[config.mk]
export PLATFORM = asap7
export DESIGN_NAME = led_stream_decoder_flat
export DESIGN_NICKNAME = d
export VERILOG_FILES = /design/src/rtl/led_stream_decoder_pkg.sv /design/src/rtl/led_stream_decoder_if.sv /design/src/rtl/led_stream_decoder_sync_2ff.sv /design/src/rtl/led_stream_decoder.sv /design/src/flat_wrapper.sv
export SDC_FILE = /design/constraint.sdc
export NUM_CORES = 1
export LEC_CHECK = 0
export BUFFER_PORTS_ARGS = -buffer_cell BUFx4_ASAP7_75t_R
export CORE_ASPECT_RATIO = 1.4
export CORE_UTILIZATION = 47
export CORNER = BC
export CTS_BUF_LIST = BUFx8_ASAP7_75t_R
export DETAILED_ROUTE_END_ITERATION = 10
export PLACE_DENSITY = 0.67
export SYNTH_ARGS = -nofsm -noshare
export SYNTH_HDL_FRONTEND = slang
export SYNTH_SLANG_ARGS = --single-unit
export TNS_END_PERCENT = 10
[constraint.sdc]
# times in ps, capacitances in fF
create_clock -name clk -period 340 [get_ports clk]
set_clock_uncertainty 5 [all_clocks]
set_input_delay 51 -clock clk [delete_from_list [all_inputs] [get_ports clk]]
set_output_delay 51 -clock clk [all_outputs]
set_load 2 [all_outputs]
[src/rtl/led_stream_decoder_pkg.sv]
// Shared types and timing for the single-wire LED link. The driver and the
// decoder both take their pulse timing from here so the two ends stay matched.
package led_stream_decoder_pkg;

  typedef enum logic [1:0] {
    SYNC = 2'd0,
    IDLE = 2'd1,
    HIGH = 2'd2,
    LOW  = 2'd3
  } state_t;

  localparam int LED_BITS = 24;

  // Driver-side pulse shapes at 48 MHz: 0.4 us / 0.8 us high, 1.25 us bit.
  localparam int T0H   = 19;
  localparam int T1H   = 38;
  localparam int T_BIT = 60;

  // Decoder classification defaults.
  localparam int T_THRESH_DEF = 29;
  localparam int T_MIN_HI_DEF = 4;
  localparam int T_MAX_HI_DEF = 72;
  localparam int T_RESET_DEF  = 2400;
  localparam int MAX_PIX_DEF  = 256;

  // Width of a pixel index/count able to hold 0..max_pix.
  function automatic int pix_width(input int max_pix);
    return $clog2(max_pix + 1);
  endfunction

endpackage

[src/rtl/led_stream_decoder_if.sv]
// Serial line in, decoded word stream out. The decoder sits on the slave
// side; whoever drives the line and consumes words uses the master side.
interface led_stream_decoder_if
  import led_stream_decoder_pkg::*;
#(
  parameter int PW = pix_width(MAX_PIX_DEF)
);
  logic                din;
  logic [LED_BITS-1:0] rgb_out;
  logic                valid;
  logic [PW-1:0]       pixel_idx;
  logic                frame_done;
  logic [PW-1:0]       pixel_count;
  logic                err;

  modport master (
    output din,
    input  rgb_out, valid, pixel_idx, frame_done, pixel_count, err
  );

  modport slave (
    input  din,
    output rgb_out, valid, pixel_idx, frame_done, pixel_count, err
  );
endinterface

[src/rtl/led_stream_decoder_sync_2ff.sv]
// Two-flop synchronizer for the asynchronous LED line; both stages clear
// to 0 so a freshly reset decoder sees a quiet (low) line.
module led_stream_decoder_sync_2ff (
  input  logic clk,
  input  logic rst,
  input  logic d,
  output logic q
);
  logic meta_r;
  logic sync_r;

  // Capture the async input through two back-to-back flops
  always_ff @(posedge clk) begin
    if (rst) begin
      meta_r <= 1'b0;
      sync_r <= 1'b0;
    end else begin
      meta_r <= d;
      sync_r <= meta_r;
    end
  end

  assign q = sync_r;
endmodule

[src/rtl/led_stream_decoder.sv]
// Receive side of the WS2812-style single-wire LED protocol. High pulses are
// timed with one shared run-length counter and classified as 0/1, assembled
// MSB-first into 24-bit words, and a long low (latch gap) closes the frame.
module led_stream_decoder
  import led_stream_decoder_pkg::*;
#(
  parameter int T_THRESH = T_THRESH_DEF,
  parameter int T_MIN_HI = T_MIN_HI_DEF,
  parameter int T_MAX_HI = T_MAX_HI_DEF,
  parameter int T_RESET  = T_RESET_DEF,
  parameter int MAX_PIX  = MAX_PIX_DEF
) (
  input  logic                 clk,
  input  logic                 rst,
  led_stream_decoder_if.slave  bus
);
  localparam int PW = $clog2(MAX_PIX + 1);
  localparam int CW = $clog2(T_RESET + 1);
  localparam int BW = $clog2(LED_BITS);

  logic                s_din_s;
  logic                din_prev_r;
  logic [CW-1:0]       cnt_r;
  state_t              state_r, state_nxt_s;
  logic [LED_BITS-1:0] shift_r, shift_nxt_s;
  logic [BW-1:0]       bit_cnt_r, bit_cnt_nxt_s;
  logic [PW-1:0]       words_r, words_nxt_s;
  logic [LED_BITS-1:0] rgb_r, rgb_nxt_s;
  logic                valid_r, valid_nxt_s;
  logic [PW-1:0]       pixel_idx_r, pixel_idx_nxt_s;
  logic                frame_done_r, frame_done_nxt_s;
  logic [PW-1:0]       pixel_count_r, pixel_count_nxt_s;
  logic                err_r, err_nxt_s;

  logic                rise_s, fall_s, edge_s, quiet_low_s, bit_s;
  logic [LED_BITS-1:0] shifted_s;

  led_stream_decoder_sync_2ff u_sync (
    .clk (clk),
    .rst (rst),
    .d   (bus.din),
    .q   (s_din_s)
  );

  // cnt_r holds how many cycles the line sat at its level before the current
  // cycle, so on the cycle a fall is seen it equals the full high length.
  assign edge_s      = s_din_s ^ din_prev_r;
  assign rise_s      = s_din_s & ~din_prev_r;
  assign fall_s      = ~s_din_s & din_prev_r;
  // True on the cycle the low run reaches T_RESET cycles (this one included).
  assign quiet_low_s = ~s_din_s & ~din_prev_r & (cnt_r >= CW'(T_RESET - 1));
  assign bit_s       = (cnt_r >= CW'(T_THRESH));
  assign shifted_s   = {shift_r[LED_BITS-2:0], bit_s};

  // Previous synchronized level for edge detection
  always_ff @(posedge clk) begin
    if (rst) begin
      din_prev_r <= 1'b0;
    end else begin
      din_prev_r <= s_din_s;
    end
  end

  // Run-length counter: restarts on every edge, saturates at T_RESET
  always_ff @(posedge clk) begin
    if (rst) begin
      cnt_r <= {CW{1'b0}};
    end else if (edge_s) begin
      cnt_r <= CW'(1);
    end else if (cnt_r < CW'(T_RESET)) begin
      cnt_r <= cnt_r + CW'(1);
    end else begin
      cnt_r <= cnt_r;
    end
  end

  // FSM state register
  always_ff @(posedge clk) begin
    if (rst) begin
      state_r <= SYNC;
    end else begin
      state_r <= state_nxt_s;
    end
  end

  // Next-state, word assembly and output pulse decode
  always_comb begin
    state_nxt_s       = state_r;
    shift_nxt_s       = shift_r;
    bit_cnt_nxt_s     = bit_cnt_r;
    words_nxt_s       = words_r;
    rgb_nxt_s         = rgb_r;
    valid_nxt_s       = 1'b0;
    pixel_idx_nxt_s   = pixel_idx_r;
    frame_done_nxt_s  = 1'b0;
    pixel_count_nxt_s = pixel_count_r;
    err_nxt_s         = 1'b0;
    case (state_r)
      SYNC: begin
        if (quiet_low_s) begin
          state_nxt_s = IDLE;
        end else begin
          state_nxt_s = SYNC;
        end
      end
      IDLE: begin
        if (rise_s) begin
          state_nxt_s = HIGH;
        end else begin
          state_nxt_s = IDLE;
        end
      end
      HIGH: begin
        if (cnt_r > CW'(T_MAX_HI)) begin
          // Overlong high: abandon the frame and resynchronise.
          err_nxt_s     = 1'b1;
          state_nxt_s   = SYNC;
          shift_nxt_s   = {LED_BITS{1'b0}};
          bit_cnt_nxt_s = {BW{1'b0}};
          words_nxt_s   = {PW{1'b0}};
        end else if (fall_s) begin
          if (cnt_r < CW'(T_MIN_HI)) begin
            // Glitch: abandon the frame and resynchronise.
            err_nxt_s     = 1'b1;
            state_nxt_s   = SYNC;
            shift_nxt_s   = {LED_BITS{1'b0}};
            bit_cnt_nxt_s = {BW{1'b0}};
            words_nxt_s   = {PW{1'b0}};
          end else begin
            state_nxt_s = LOW;
            if (bit_cnt_r == BW'(LED_BITS - 1)) begin
              bit_cnt_nxt_s = {BW{1'b0}};
              shift_nxt_s   = {LED_BITS{1'b0}};
              if (words_r == PW'(MAX_PIX)) begin
                // Frame already full: drop the word, keep the frame open.
                err_nxt_s = 1'b1;
              end else begin
                rgb_nxt_s       = shifted_s;
                valid_nxt_s     = 1'b1;
                pixel_idx_nxt_s = words_r;
                words_nxt_s     = words_r + PW'(1);
              end
            end else begin
              shift_nxt_s   = shifted_s;
              bit_cnt_nxt_s = bit_cnt_r + BW'(1);
            end
          end
        end else begin
          state_nxt_s = HIGH;
        end
      end
      LOW: begin
        if (rise_s) begin
          state_nxt_s = HIGH;
        end else if (quiet_low_s) begin
          // Latch gap: report the frame; leftover bits are an error.
          state_nxt_s       = IDLE;
          frame_done_nxt_s  = 1'b1;
          pixel_count_nxt_s = words_r;
          err_nxt_s         = (bit_cnt_r != {BW{1'b0}});
          words_nxt_s       = {PW{1'b0}};
          bit_cnt_nxt_s     = {BW{1'b0}};
          shift_nxt_s       = {LED_BITS{1'b0}};
          pixel_idx_nxt_s   = {PW{1'b0}};
        end else begin
          state_nxt_s = LOW;
        end
      end
      default: begin
        state_nxt_s = SYNC;
      end
    endcase
  end

  // Datapath and registered outputs
  always_ff @(posedge clk) begin
    if (rst) begin
      shift_r       <= {LED_BITS{1'b0}};
      bit_cnt_r     <= {BW{1'b0}};
      words_r       <= {PW{1'b0}};
      rgb_r         <= {LED_BITS{1'b0}};
      valid_r       <= 1'b0;
      pixel_idx_r   <= {PW{1'b0}};
      frame_done_r  <= 1'b0;
      pixel_count_r <= {PW{1'b0}};
      err_r         <= 1'b0;
    end else begin
      shift_r       <= shift_nxt_s;
      bit_cnt_r     <= bit_cnt_nxt_s;
      words_r       <= words_nxt_s;
      rgb_r         <= rgb_nxt_s;
      valid_r       <= valid_nxt_s;
      pixel_idx_r   <= pixel_idx_nxt_s;
      frame_done_r  <= frame_done_nxt_s;
      pixel_count_r <= pixel_count_nxt_s;
      err_r         <= err_nxt_s;
    end
  end

  assign bus.rgb_out     = rgb_r;
  assign bus.valid       = valid_r;
  assign bus.pixel_idx   = pixel_idx_r;
  assign bus.frame_done  = frame_done_r;
  assign bus.pixel_count = pixel_count_r;
  assign bus.err         = err_r;

endmodule

[src/flat_wrapper.sv]
// flat-port wrapper written by rule: the top's interface ports become plain ports
module led_stream_decoder_flat import led_stream_decoder_pkg::*;
#(
  parameter int T_THRESH = T_THRESH_DEF,
  parameter int T_MIN_HI = T_MIN_HI_DEF,
  parameter int T_MAX_HI = T_MAX_HI_DEF,
  parameter int T_RESET  = T_RESET_DEF,
  parameter int MAX_PIX  = MAX_PIX_DEF
)
  (clk, rst, bus_din, bus_rgb_out, bus_valid, bus_pixel_idx, bus_frame_done, bus_pixel_count, bus_err);
  led_stream_decoder_if #(.PW((pix_width(MAX_PIX_DEF)))) bus_i ();
  input  logic clk;
  input  logic rst;
  input wire logic [$bits(bus_i.din)-1:0] bus_din;
  output wire logic [$bits(bus_i.rgb_out)-1:0] bus_rgb_out;
  output wire logic [$bits(bus_i.valid)-1:0] bus_valid;
  output wire logic [$bits(bus_i.pixel_idx)-1:0] bus_pixel_idx;
  output wire logic [$bits(bus_i.frame_done)-1:0] bus_frame_done;
  output wire logic [$bits(bus_i.pixel_count)-1:0] bus_pixel_count;
  output wire logic [$bits(bus_i.err)-1:0] bus_err;
  assign bus_i.din = bus_din;
  assign bus_rgb_out = bus_i.rgb_out;
  assign bus_valid = bus_i.valid;
  assign bus_pixel_idx = bus_i.pixel_idx;
  assign bus_frame_done = bus_i.frame_done;
  assign bus_pixel_count = bus_i.pixel_count;
  assign bus_err = bus_i.err;
  led_stream_decoder #(.T_THRESH(T_THRESH), .T_MIN_HI(T_MIN_HI), .T_MAX_HI(T_MAX_HI), .T_RESET(T_RESET), .MAX_PIX(MAX_PIX)) u_core (.clk(clk), .rst(rst), .bus(bus_i));
endmodule
==> flow_metrics.py, run 1 <==
metrics = {
    "clocking": {
        "clk_path_buf_depth": 2,
        "clock_latency_ps": 43,
        "htree_levels": 3,
        "cts_sinks": 99,
        "ctsResizeCount": 0,
        "cts_setup_buffers": 0,
        "cts_hold_buf": 0,
        "clkSlewWorstSetupHoldPaths_ps": 16,
        "cts_tree": "done",
        "cts_root_buf": "BUFx8",
        "cts_made_buffers": 9,
    },
    "floorplan": {
        "initial_core_util_pct": 47.79,
        "die_h_um": 16.21,
        "core_um2": 141.8,
        "die-area_um2": 196.9,
        "die_x_um": 12.15,
        "rows": 52,
        "ios": 48,
    },
    "power": {
        "p_per_area_nw_per_um2": 10290,
        "peakVddDrop_mv": 5.024,
        "clockPowerShare_pct": 40.7,
        "internal_power_mw": 0.5882,
        "p_leak_nw": 50.29,
        "comb_power_share_pct": 3.3,
        "p_switching_mw": 0.2005,
        "switching_share_pct": 25.42,
        "seqPwrFrac_pct": 56.0,
        "total_power_mw": 0.7888,
    },
    "synthesis": {
        "synth-main-ff-cell": "DFFHQNx1",
        "ys_seq_area_share_pct": 42.61,
        "yosysTopAreaCell": "DFFHQNx1",
        "ys_async_sr_fraction_pct": 0,
        "synthDistinctLibCells": 33,
        "ys_warn_count": 1,
        "synth_top_area_share_pct": 42.61,
        "synthTopCellsByArea": "DFFHQNx1 (43%), OA211x2 (6.2%), NOR2x1 (6.1%)",
        "synth_seq_cells": 99,
        "syn_nets": 520,
        "avgSynthCellArea_um2": 0.1311,
        "synth_area_um2": 67.75,
        "netlist_instances": 517,
    },
    "placed_design": {
        "io_buffer_count": 47,
        "hpwl_um": 833,
        "place_congestion": 0.5429,
    },
    "critical_path": {
        "worstPathCellList": "AO31x2 > AO32x1 > NAND3x1 > BUFx3 > OR3x1 > AND4x1 > AO32x1",
        "r2r-end": "u_core.words_r[3]$_SDFFE_PP0P_",
        "crit_slowest_cell": "DFFHQNx1",
        "rr_worst_depth": 7,
        "r2r_start": "u_core.cnt_r[6]$_SDFFE_PP0N_",
        "cp.required_ps": 375,
        "r2r_slack_ps": 51,
        "critPathKind": "flip-flop to flip-flop",
        "crit_path_start_kind": "flip-flop",
        "slowest_delay_ps": 68,
        "crit_path_end_kind": "flip-flop",
        "arrival_ps": 324,
        "crit_fanout": 13,
        "cpMostUsedCell": "AO32x1",
    },
    "cells_and_area": {
        "drive_above_1_share_pct": 30.43,
        "syn_to_final_growth_pct": 13.13,
        "fillCellCount": 763,
        "fin_util_pct": 54.06,
        "final_nets": 550,
        "layout_common_cells": "DFFHQNx1 (99), INVx1 (65), NOR2x1 (47), BUFx4 (47), NAND2x1 (45)",
        "antenna_cells": 0,
        "mostFrequentLayoutCell": "DFFHQNx1",
    },
    "drt": {
        "via_count": 4430,
        "drt_first_pass_iters": 4,
        "drt-total-wl_mm": 1.174,
        "viasPerCell": 6.753,
        "drt_iter0_drc": 77,
        "final_antenna_net_count": 0,
        "wire_per_inst_um": 1.790,
        "route.detailed.drc": 0,
    },
    "sta": {
        "setup_viol_count_final": 0,
        "post-route-period-util_pct": 84.88,
        "max_freq_ghz": 3.465,
        "final.min_clock_period_ps": 288.6,
        "final.setup.tns_ps": 0,
        "final-hold-violation-count": 0,
        "slew_violations": 0,
        "max-slew-margin-rel_pct": 57.20,
        "grt_setup_unrepaired": "no",
        "worstMarginPinSlew_ps": 137.0,
    },
    "job": {
        "maxCapViolCount": 0,
    },
    "worst_hold_path": {
        "min-delay-start": "bus_din",
        "worst_hold_path_type": "input pin to flip-flop",
        "hold_depth": 2,
        "hold_end": "u_core.u_sync.meta_r$_SDFF_PP0_",
    },
    "outcome": {
        "outcome": "finished clean",
    },
    "global_route": {
        "grt.total_usage_pct": 7.350,
        "grt_pass1_vias": 4160,
        "grt_first_pass_wirelength_mm": 1.929,
        "gr-total-overflow": 0,
        "grt_max_degree": 37,
    },
}
==> routing by layer <==
metal  GRT usage (%)  vias to the layer above  routed length, um
M4             1.916                       41                 78
M2             15.96                     2373                453
M3             15.42                      186                607
M7                 0                        -                  0
M5             2.393                        0                 34
M6                 0                        0                  0
M1                 -                     1830                  -
==> synth_stat cells (2+ instances only) <==
library cell,count
OA22x2,24
BUFx3,4
OR5x1,7
INVx1,65
XOR2x2,4
AND5x1,4
AOI21x1,15
BUFx2,32
BUFx6f,3
DFFHQNx1,99
OAI21x1,3
NOR2x1,47
OR2x2,4
OR3x1,42
AND3x1,14
AO32x1,6
OR4x1,7
AND4x1,9
OA21x2,7
OA211x2,36
AND2x2,12
AO31x2,3
NOR3x1,2
NAND2x1,45
AO21x1,12
NAND3x1,4
==> stage by stage <==
stage	std cells	setup slack, ps	instance area, um^2	hold slack [ps]
floorplan	517	88.84	67.75	27.84
global placement	640	52.83	73.45	28.18
detailed placement	640	51.24	73.45	28.02
CTS	656	54.69	76.65	18.64
global route	656	42.78	76.65	16.54
finish	656	51.42	76.65	19.00
==> kinds of logic (layout without fill, tap and decap cells) <==
kind of cell           after synthesis  in the layout  share of synthesized area, %
buffers and inverters              105            140                         8.974
AND/OR/NAND/NOR                    197            197                         26.90
AO/OA/AOI/OAI                      111            111                         20.34
flip-flops                          99             99                         42.61
XOR/XNOR                             5              5                         1.184
==> cell type report <==
| cell class | instances | area, um^2 | share of cell area, % |
|---|---|---|---|
| Clock buffer | 9 | 1.575 | 2.054 |
| Clock inverter | 7 | 1.618 | 2.111 |
| Inverter | 65 | 2.843 | 3.709 |
| Multi-Input combinational cell | 313 | 32.81 | 42.80 |
| Sequential cell | 99 | 28.87 | 37.66 |
| Tap cell | 104 | 3.033 | 3.957 |
| Timing Repair Buffer | 59 | 5.905 | 7.704 |
==> state kept, by name, summed over array words and instances (netlist names), 2 cells and up <==
register,count
u_core.bit_cnt_r,5
u_core.bus.pixel_count,9
u_core.bus.pixel_idx,9
u_core.bus.rgb_out,24
u_core.cnt_r,12
u_core.shift_r,23
u_core.state_r,2
u_core.words_r,9
==> power groups by stage <==
stage	combinational (mW)	clock [mW]	sequential, mW
after CTS	0.0261	0.325	0.442
after detailed placement	0.0260	0	0.457
after global placement	0.0259	0	0.457
final	0.0259	0.321	0.442
after global routing	0.0271	0.339	0.441
after floorplan	0.0251	0	0.456
==> how the worst max path moves through the flow <==
stage                     slack [ps]                             endpoint  cells past startpoint                         start
after floorplan                   89  u_core.bus.rgb_out[10]$_SDFFE_PP0P_                     10  u_core.cnt_r[5]$_SDFFE_PP0N_
after CTS                         55       u_core.words_r[3]$_SDFFE_PP0P_                      7  u_core.cnt_r[6]$_SDFFE_PP0N_
after global routing              43       u_core.words_r[3]$_SDFFE_PP0P_                      7  u_core.cnt_r[6]$_SDFFE_PP0N_
after global placement            53       u_core.words_r[3]$_SDFFE_PP0P_                      7  u_core.cnt_r[6]$_SDFFE_PP0N_
after detailed placement          51       u_core.words_r[2]$_SDFFE_PP0P_                      7  u_core.cnt_r[6]$_SDFFE_PP0N_
final                             51       u_core.words_r[3]$_SDFFE_PP0P_                      7  u_core.cnt_r[6]$_SDFFE_PP0N_
==> critical path: cells and delay by family (launching register included) <==
family / cells / cell delay, ps
buffers and inverters: 1 / 25
and+or+nand+nor: 3 / 83
AOI/OAI and AO/OA: 3 / 99
DFF: 1 / 68
No activity file was read; power rests on OpenSTA's default activity.
==> inputs of run 2 (changes only) <==
- clock period: 340 -> 270 ps (I/O delays scaled with it)
==> run 2 against run 1 <==
Via count shrank 0.34%. Register-to-register slack lost 36 ps. Setup slack lost 36 ps. Critical path depth grew 1. Power grew 24%. Highest routed layer unchanged.
==> flow_metrics.py, run 2 (same netlist as run 1, synthesis figures left out) <==
metrics = {
    "outcome": {
        "outcome": "finished clean",
    },
    "sta": {
        "max-slew-margin-rel_pct": 75.64,
        "slew_violations": 0,
        "final.setup.tns_ps": 0,
        "max_freq_ghz": 3.922,
        "grt_setup_unrepaired": "no",
        "final.min_clock_period_ps": 255.0,
        "post-route-period-util_pct": 94.43,
        "final-hold-violation-count": 0,
        "worstMarginPinSlew_ps": 77.94,
        "setup_viol_count_final": 0,
        "worst_slack_ps": 15.03,
    },
    "critical_path": {
        "crit_path_end_kind": "flip-flop",
        "crit_buf_inv": 2,
        "critPathKind": "flip-flop to flip-flop",
        "crit_family": "compound AO/OA/AOI/OAI gates",
        "cpMostUsedCell": "BUFx3",
        "crit_fanout": 22,
        "worstPathCellList": "BUFx3 > AND4x1 > AO32x1 > AND3x1 > AOI211x1 > BUFx3 > AO21x1 > AOI21x1",
        "slowest_delay_ps": 41,
        "arrival_ps": 279,
        "crit_path_start_kind": "flip-flop",
        "crit_slowest_cell": "DFFHQNx1",
        "cp.required_ps": 294,
    },
    "clocking": {
        "cts_tree": "done",
        "clkSlewWorstSetupHoldPaths_ps": 15,
        "cts_setup_buffers": 0,
        "clock_latency_ps": 43,
        "cts_sinks": 99,
        "cts_root_buf": "BUFx8",
        "cts_made_buffers": 9,
        "htree_levels": 3,
        "ctsResizeCount": 0,
        "cts_hold_buf": 0,
        "clk_path_buf_depth": 2,
    },
    "floorplan": {
        "die_h_um": 16.21,
        "initial_core_util_pct": 47.79,
        "die_x_um": 12.15,
        "die-area_um2": 196.9,
        "ios": 48,
        "rows": 52,
        "core_um2": 141.8,
    },
    "global_route": {
        "gr-total-overflow": 0,
        "grt.total_usage_pct": 7.428,
        "grt_pass1_vias": 4238,
        "grt_first_pass_wirelength_mm": 1.934,
        "grt_max_degree": 29,
    },
    "cells_and_area": {
        "antenna_cells": 0,
        "stdcell_count": 673,
        "drive_above_1_share_pct": 32.51,
        "final_nets": 567,
        "fin_util_pct": 54.98,
        "regArea_um2": 28.87,
        "mostFrequentLayoutCell": "DFFHQNx1",
        "largest_reg_flops": 24,
        "layout_common_cells": "DFFHQNx1 (99), INVx1 (65), NOR2x1 (47), BUFx4 (47), NAND2x1 (45)",
        "fillCellCount": 764,
        "syn_to_final_growth_pct": 15.04,
        "multi_input_area_um2": 32.81,
    },
    "placed_design": {
        "place_congestion": 0.5506,
        "hpwl_um": 874,
        "pre_cts_slack_ps": 15.09,
        "dp.cells": 657,
        "io_buffer_count": 47,
    },
    "power": {
        "peakVddDrop_mv": 5.454,
        "total_power_mw": 0.9792,
        "p_leak_nw": 52.83,
        "p_per_area_nw_per_um2": 12560,
    },
    "drt": {
        "drt_first_pass_iters": 4,
        "final_antenna_net_count": 0,
        "wire_per_inst_um": 1.744,
        "drt_iter0_drc": 79,
        "drt-total-wl_mm": 1.174,
        "route.detailed.drc": 0,
        "via_count": 4415,
        "viasPerCell": 6.560,
    },
    "worst_hold_path": {
        "worst_hold_path_type": "input pin to flip-flop",
    },
    "job": {
        "maxCapViolCount": 0,
    },
}
run 2: cell types whose count changed in the layout (fill, tap and decap cells not counted), sizes merged:
| cell | before | now |
|---|---|---|
| BUF | 68 | 85 |
| CKINVDC | 4 | 3 |
| INV | 68 | 69 |
run 2: routing by layer:
metal  track usage [%]  wire, um
M2               15.33       450
M3               16.26       623
M4               2.339        73
M5               1.960        27
M6                   0         0
M7                   0         0
run 2: metrics by stage:
step	hold slack, ps	cell area (um^2)
floorplan	27.84	67.75
global placement	28.59	75.06
global route	6.723	77.94
finish	8.829	77.94
detailed placement	28.58	75.06
CTS	7.413	77.94
run 2: final timing paths:
kind,startpoint,slack [ps],cells past startpoint,end
setup / recovery,u_core.cnt_r[4]$_SDFFE_PP0N_,15,8,u_core.bit_cnt_r[2]$_SDFFE_PP0P_
hold / removal,bus_din,9,2,u_core.u_sync.meta_r$_SDFF_PP0_
setup reg to reg,u_core.cnt_r[4]$_SDFFE_PP0N_,15,8,u_core.bit_cnt_r[2]$_SDFFE_PP0P_
hold reg to reg,u_core.u_sync.meta_r$_SDFF_PP0_,28,1,u_core.u_sync.q$_SDFF_PP0_
run 2: final cells by class:
cell class / count / share of cell area [%]
Multi-Input combinational cell: 313 / 42.09
Sequential cell: 99 / 37.04
Timing Repair Buffer: 76 / 9.633
Tap cell: 104 / 3.891
Inverter: 65 / 3.648
Clock buffer: 9 / 2.020
Clock inverter: 7 / 1.684
run 2: worst register-to-register path: cells and delay by family, from the launching register on:
| kind | cells | stage delay [ps] |
|---|---|---|
| AO/OA/AOI/OAI | 4 | 93 |
| buffers and inverters | 2 | 56 |
| AND/OR/NAND/NOR | 2 | 48 |
| flip-flops | 1 | 41 |
run 2: report_power, final:
group / switching (mW) / internal (mW)
sequential: 0.00184 / 0.554
combinational: 0.0229 / 0.0123
clock: 0.217 / 0.171
